### src/rtl/prog_mem_pkg.sv
// Shared types and constants for the program memory loader.
//  state_t          : loader mode (IDLE, LOAD, RUN)
//  NOP_WORD_DEFAULT : instruction returned for blocked or out-of-range fetches
package prog_mem_pkg;

  typedef enum logic [1:0] {
    IDLE = 2'd0,
    LOAD = 2'd1,
    RUN  = 2'd2
  } state_t;

  localparam logic [15:0] NOP_WORD_DEFAULT = 16'h0000;

endpackage

### src/rtl/sp_ram.sv
// DATA_W x DEPTH synchronous RAM: one write port, one registered read port.
//  clk, rst_n : clock, async active-low reset (read register only)
//  we/waddr/wdata : write port
//  re         : read enable; read register holds when low
//  rd_null    : load RD_RST into the read register instead of memory data
//  raddr      : read address
//  rdata      : registered read data
module sp_ram #(
  parameter int unsigned DATA_W = 16,
  parameter int unsigned ADDR_W = 8,
  parameter int unsigned DEPTH  = 255,
  parameter logic [DATA_W-1:0] RD_RST = '0
) (
  input  logic              clk,
  input  logic              rst_n,
  input  logic              we,
  input  logic [ADDR_W-1:0] waddr,
  input  logic [DATA_W-1:0] wdata,
  input  logic              re,
  input  logic              rd_null,
  input  logic [ADDR_W-1:0] raddr,
  output logic [DATA_W-1:0] rdata
);

  logic [DATA_W-1:0] mem [DEPTH];

  // Storage array; never reset so contents survive rst_n.
  always_ff @(posedge clk) begin
    if (we) mem[waddr] <= wdata;
  end

  // Registered read port; rd_null keeps out-of-range addresses off the array.
  always_ff @(posedge clk or negedge rst_n) begin
    if (!rst_n) begin
      rdata <= RD_RST;
    end else if (re) begin
      rdata <= rd_null ? RD_RST : mem[raddr];
    end
  end

endmodule

### src/rtl/prog_mem_loader.sv
// Instruction memory with a streaming valid/ready loader and a 1-cycle fetch port.
//  clk, rst_n            : clock, async active-low reset
//  load_start            : pulse, (re)start loading at address 0
//  ld_valid/ld_data/ld_last/ld_ready : load word stream
//  fetch_en/fetch_addr   : fetch request
//  instr_out/instr_valid : registered fetch result
//  load_busy, load_done, load_count, load_err : loader status
module prog_mem_loader
  import prog_mem_pkg::*;
#(
  parameter int unsigned DATA_W = 16,
  parameter int unsigned ADDR_W = 8,
  parameter int unsigned DEPTH  = 255,
  parameter logic [DATA_W-1:0] NOP_WORD = DATA_W'(NOP_WORD_DEFAULT)
) (
  input  logic              clk,
  input  logic              rst_n,
  input  logic              load_start,
  input  logic              ld_valid,
  input  logic [DATA_W-1:0] ld_data,
  input  logic              ld_last,
  output logic              ld_ready,
  input  logic              fetch_en,
  input  logic [ADDR_W-1:0] fetch_addr,
  output logic [DATA_W-1:0] instr_out,
  output logic              instr_valid,
  output logic              load_busy,
  output logic              load_done,
  output logic [ADDR_W:0]   load_count,
  output logic              load_err
);

  localparam int unsigned CNT_W = ADDR_W + 1;
  localparam logic [ADDR_W-1:0] LAST_PTR  = ADDR_W'(DEPTH - 1);
  localparam logic [CNT_W-1:0]  DEPTH_CNT = CNT_W'(DEPTH);

  state_t            state;
  logic [ADDR_W-1:0] ptr;
  logic              accept_c;
  logic              fetch_hit_c;

  // A restart in the same cycle drops the presented word.
  assign accept_c    = ld_valid && ld_ready && !load_start;
  assign fetch_hit_c = (state == RUN) && ({1'b0, fetch_addr} < DEPTH_CNT);

  // Loader FSM with its registered status outputs.
  always_ff @(posedge clk or negedge rst_n) begin
    if (!rst_n) begin
      state      <= IDLE;
      ptr        <= '0;
      load_count <= '0;
      load_err   <= 1'b0;
      ld_ready   <= 1'b0;
      load_busy  <= 1'b0;
      load_done  <= 1'b0;
    end else begin
      load_done <= 1'b0;
      if (load_start) begin
        state      <= LOAD;
        ptr        <= '0;
        load_count <= '0;
        load_err   <= 1'b0;
        ld_ready   <= 1'b1;
        load_busy  <= 1'b1;
      end else begin
        case (state)
          LOAD: begin
            if (accept_c) begin
              ptr        <= ptr + ADDR_W'(1);
              load_count <= load_count + CNT_W'(1);
              if (ld_last || (ptr == LAST_PTR)) begin
                state     <= RUN;
                ld_ready  <= 1'b0;
                load_busy <= 1'b0;
                load_done <= 1'b1;
                if (!ld_last) load_err <= 1'b1;
              end
            end
          end
          default: begin
            state <= state;
          end
        endcase
      end
    end
  end

  // Fetch qualifier; holds with fetch_en low like the read data.
  always_ff @(posedge clk or negedge rst_n) begin
    if (!rst_n) begin
      instr_valid <= 1'b0;
    end else if (fetch_en) begin
      instr_valid <= fetch_hit_c;
    end
  end

  sp_ram #(
    .DATA_W (DATA_W),
    .ADDR_W (ADDR_W),
    .DEPTH  (DEPTH),
    .RD_RST (NOP_WORD)
  ) u_ram (
    .clk     (clk),
    .rst_n   (rst_n),
    .we      (accept_c),
    .waddr   (ptr),
    .wdata   (ld_data),
    .re      (fetch_en),
    .rd_null (!fetch_hit_c),
    .raddr   (fetch_addr),
    .rdata   (instr_out)
  );

endmodule

### config.mk
export PLATFORM = ihp-sg13g2
export DESIGN_NAME = prog_mem_loader
export DESIGN_NICKNAME = d
export VERILOG_FILES = /design/src/rtl/prog_mem_pkg.sv /design/src/rtl/sp_ram.sv /design/src/rtl/prog_mem_loader.sv
export SDC_FILE = /design/constraint.sdc
export NUM_CORES = 2
export LEC_CHECK = 0
export BUFFER_PORTS_ARGS = -buffer_cell sg13g2_buf_2
export CAP_MARGIN = 20
export CORE_MARGIN = 22
export CORE_UTILIZATION = 60
export DETAILED_ROUTE_END_ITERATION = 16
export PLACE_DENSITY = 0.83
export REMOVE_ABC_BUFFERS = 1
export SLEW_MARGIN = 20
export SYNTH_ARGS = -nofsm -noshare
export SYNTH_HDL_FRONTEND = slang
export SYNTH_SLANG_ARGS = --single-unit
### constraint.sdc
create_clock -name clk -period 1.9 [get_ports clk]
set_input_delay 0 -clock clk [delete_from_list [all_inputs] [get_ports clk]]
set_output_delay 0 -clock clk [all_outputs]
set_load 0.01 [all_outputs]
### After elaboration in Yosys (flattened, before gate mapping)

Memory sizes are Yosys's and may differ from the RTL's.
Cells that the tools add are included.

* register bits after elaboration: 39
* memory bits (writable): 4080
* input port bits: 30
* output and inout port bits: 30
* memories: 1

Memories
* u_ram.mem: words 255, width 16, read ports 1, clocked after Yosys merged registers in 0, write ports 1, RTL line sp_ram.sv:25 `logic [DATA_W-1:0] mem [DEPTH];`

* add/subtract/negate cells: 2
* order comparisons: 1
* equality and inequality tests: 4
* mux-type cells: 26
* reductions and logical operators: 11

Operators by type and width (number)
* 9-bit two-way mux: 3
* 8-bit two-way mux: 3
* 16-bit two-way mux: 1
* 1-bit two-way mux: 15
* 9-bit by 1-bit adder with 9-bit output (second input constant): 1
* 8-bit by 1-bit adder with 8-bit output (second input constant): 1
* 8-bit == test (second input constant): 1
* 8-bit < comparator (second input constant): 1
* 2-bit two-way mux: 4
* 2-bit nonzero test: 3
* 4-bit AND reduction: 1
* 1-bit logical AND: 3
* 3-bit AND reduction: 1
* 2-bit by 1-bit == test with 1-bit output (second input constant): 1
* 2-bit == test (second input constant): 1
* 2-bit inequality test (second input constant): 1
* 2-bit AND reduction: 1
* 1-bit zero test: 1
* 1-bit logical OR: 1

### Logic depth before layout (Yosys ltp)

* depth in word-level cells: 6
* gate-level depth with buffers: 12

### Hierarchy

From an unflattened synthesis, not the netlist that was laid out.

* cells, all modules: 12765
* area total of the unflattened synthesis: 354558.0 sq um

Modules (own cells, without submodules)
* sp_ram: instances 1, cells each 12651, area each 352563.9 sq um
* prog_mem_loader: instances 1, cells each 114, area each 1994.0 sq um

### Worst setup path before layout

Ideal clock, no wire load.

* kind: register -> register
* start: register state[0] (netlist name)
* end: memory u_ram.mem[63][10]
* arrival: 1.252 ns
* data required time: 1.778 ns
* path slack: 0.526 ns
* cell stages (with the launch flop): 12
* path buffers: 4
* clock period less this slack: 1.374 ns
* path through: dfrbpq_1 nand2_2 or2_1 buf_4 nor3_1 nor2b_2 buf_8 inv_1 nor2_1 buf_4 buf_8 mux2_1

RTL lines (RTL line)
* to (decl): sp_ram.sv:25

### Worst setup path in the final report

* start: input port fetch_addr[5]
* end: register u_ram.rdata[3]

* cells in the longest elaborated chain, start to end: 3

Ends and longest elaborated chain
* from (decl): RTL line prog_mem_loader.sv:24 `input logic [ADDR_W-1:0] fetch_addr,`
* parallel branches: the longest is 2 deep, another holds memory read 255 x 16 bit
* 16-bit two-way mux *: RTL line sp_ram.sv:37 `rdata <= rd_null ? RD_RST : mem[raddr];`
* to (signal assigned): RTL line sp_ram.sv:37
* to (decl): RTL line sp_ram.sv:22 `output logic [DATA_W-1:0] rdata`

Mark *: on every way between the ends.
A chain may end at the register's enable or synchronous reset.

==> results.yml <==
power_and_ir_drop:
  power_per_cell_area_nw_per_um2: 487
  power_frac_comb_pct: 4.3
  pwr-share-clk_pct: 39.2
  seq_power_share_pct: 56.5
  ir_drop_mv: 22.7
  intPower_mw: 177
  sw_frac_of_total_pct: 15.5
  p_switching_mw: 32.5
  p_leak_nw: 13500
  total_power_mw: 209
route:
  routed_via_density: 6.60
  num_vias: 124000
  wirelength_mm: 823
  drt_iter0_drc: 9659
  routedWlPerCell_um: 43.6
  drt_first_pass_iters: 6
  ant_nets: 0
  drc: 0
synth:
  ys_seq_area_share_pct: 57.1
  synth_simple_gate_area_share_pct: 2.41
  ys_ff_latch: 4118
  synth_most_common_cell: "mux2_1"
  yosysWarnings: 1
  syn_area_per_cell_um2: 28.1
  yosys.area.top_type: "dfrbpq_1"
  synth_compound_area_share_pct: 1.87
  synth-xor-area-share_pct: 0.0698
  synth.distinct_cells: 38
  yosys.area.top_type_share_pct: 57.1
  syn_inst: 12600
  synth_flop_cell: "dfrbpq_1"
  synth_comb_area_leader: "multiplexers"
  synth.mux.area_fraction_pct: 32.7
  ys_top_cells_by_count: "mux2_1 (4,276), dfrbpq_1 (4,118), mux4_1 (999)"
  syn_area_um2: 354000
  synth_area_leaders: "dfrbpq_1 (57%), mux2_1 (22%), mux4_1 (11%)"
worst_setup_path:
  cp.arrival_ns: 2.44
  critical_path_class: "in -> reg"
  endpoint_kind: "flop"
  cp_max_fo: 8
  r2r_slack_ns: -0.05
  worstPathRequired_ns: 2.31
  start_kind: "primary input"
clocking:
  clk_path_buf_depth: 5
  cts_tree: "done"
  cts_buffers: 712
  root_buffer: "buf_16"
  clock_latency_ns: 0.56
  cts_sinks: 4118
  clkTransAtPathRegs_ns: 0.02
  htreeDepth: 7
global_routing:
  grt_pass1_vias: 127000
  overflow: 0
  grt_util_all_layers_pct: 15.6
  grt_max_degree: 17
  antenna_found_initial: 25
  grt_pass1_wl_mm: 1150
finish:
  final_nets: 18900
  multiInputGateArea_um2: 131000
  area_growth_pct: 21.8
  utilization_pct: 73.5
  final_cell_area_um2: 431000
  regArea_um2: 202000
  final.fill_count: 20900
  drive_above_1_share_pct: 12.6
  final_cells: 18900
placed_design:
  place_inst: 18100
  dp.final_hpwl_mm: 616
  dpl_cell_area_um2: 397000
  port_buffers: 59
  gp_congestion: 0.525
timing:
  finalWorstSetupSlack_ns: -0.129
  fmaxAchievable_ghz: 0.493
  tightestPinTransition_ns: 0.672
  finalCriticalPeriod_ns: 2.03
  setup_viol_count_final: 14
  rsz0062_at_grt: "yes"
  finalHoldViolCount: 0
  clock_skew_ns: 0.0223
  relSlewSlack_pct: 73.2
  drv_slew: 0
  fin_crit_sh_pct: 107
  drv_fanout: 7
floorplanning:
  die_h_um: 812
  rows: 202
  dieArea_um2: 659000
  nWellTaps: 0
  io_pins: 60
  die_w_um: 812
  initial_core_util_pct: 60.3
  coreArea_um2: 586000
flow_run:
  max_cap_viol_count: 0
outcome:
  failed_checks: "fanout limit, setup timing"
  outcome: "finished, violations left"
min_path:
  holdCritPathClass: "in -> reg"
[per-stage QoR]
step                      TNS, ns  hold WS, ns  setup WS [ns]
after floorplan           -617.82       0.0559          -1.32
after global placement     -11.48        0.211         -0.839
after detailed placement   -18.02        0.213         -0.755
after CTS                       0      0.00359        0.00354
after global routing       -0.197       0.0322        -0.0703
final                      -0.880        0.202         -0.129
[cell usage in the layout (no fill, tap or decap), drive strengths merged, types with 12 or more instances in the layout]
cell type and n:
mux2 4276, dfrbpq 4118, tiehi 4080, buf 3648, mux4 999, nand2 370, o21ai 218, a22oi 175
nand2b 159, nor2 148, a21oi 143, nand3 99, a221oi 90, and2 80, nor3 40, nor2b 34
nand4 32, dlygate4sd3 27, inv 21, antennanp 20, nor4 19, or2 12
[path summary, 6_finish.rpt]
path	cells after the start	from	endpoint
max in group asynchronous	4	rst_n	u_ram.rdata[3]$_DFFE_PN0P_
worst max-delay path	10	fetch_addr[5]	u_ram.rdata[3]$_DFFE_PN0P_
worst min register to register	2	load_err$_DFFE_PN0P_	load_err$_DFFE_PN0P_
worst max register to register	9	u_ram.mem[167][2]$_DFFE_PP_	u_ram.rdata[2]$_DFFE_PN0P_
min in group asynchronous	2	rst_n	u_ram.rdata[10]$_DFFE_PN0P_
worst min-delay path	3	ld_data[1]	u_ram.mem[36][1]$_DFFE_PP_
[layout make-up]
class | count | share of cell area, %
multi-input combinational | 6940 | 30.5
antenna | 20 | 0.0253
sequential | 4118 | 46.9
clock inverter | 1 | 0.00169
inverter | 20 | 0.0270
clock buffer | 715 | 7.53
tie | 4080 | 6.88
timing repair buffer | 2960 | 8.22
[cells by family after synthesis]
family / count (synthesis)
multiplexers: 5275
flip-flops: 4118
buffers and inverters: 1525
AND/OR/NAND/NOR: 1013
AO/OA/AOI/OAI: 635
XOR/XNOR: 17
other: 1
[critical path: stages]
cell and delay, ns:
dlygate4sd3_1 0.42, buf_4 0.19, and2_1 0.40, buf_1 0.29
buf_1 0.17, nand2_1 0.17, nand4_1 0.10, buf_4 0.11
nand4_1 0.44, nand3_1 0.14
[power by group through the flow]
stage | combinational (mW) | clock (mW) | sequential [mW]
floorplan | 3.72 | 0 | 119
global placement | 8.53 | 0 | 119
detailed placement | 8.60 | 0 | 119
CTS | 8.72 | 81.6 | 118
global route | 9.53 | 84.7 | 118
finish | 9.08 | 82.1 | 118
[per-layer routing]
| metal | vias up | routed length [um] | GRT usage, % | share of wire [%] |
|---|---|---|---|---|
| Metal1 | 59000 | - | - | - |
| Metal2 | 60200 | 402000 | 36.5 | 49 |
| Metal3 | 4873 | 365000 | 25.3 | 44 |
| Metal4 | 229 | 50000 | 1.32 | 6.1 |
| Metal5 | - | 5030 | 0.255 | 0.61 |
[repair_timing]
item | 4_1_cts | 5_1_grt
setup buffers | 2 | 5
endpoints found under the hold margin | 688 | 0
gates resized for setup | 10 | 74
pin swaps | 8 | 23
endpoints found under the setup margin | 393 | 429
hold buffers | 27 | 0
[registers in the layout, indices dropped and copies added, names as in the netlist]
register	flops
ptr	8
instr_valid	1
load_count	9
state	2
u_ram.mem	4080
load_err	1
load_done	1
u_ram.rdata	16
No activity file was read; power rests on OpenSTA's default activity.
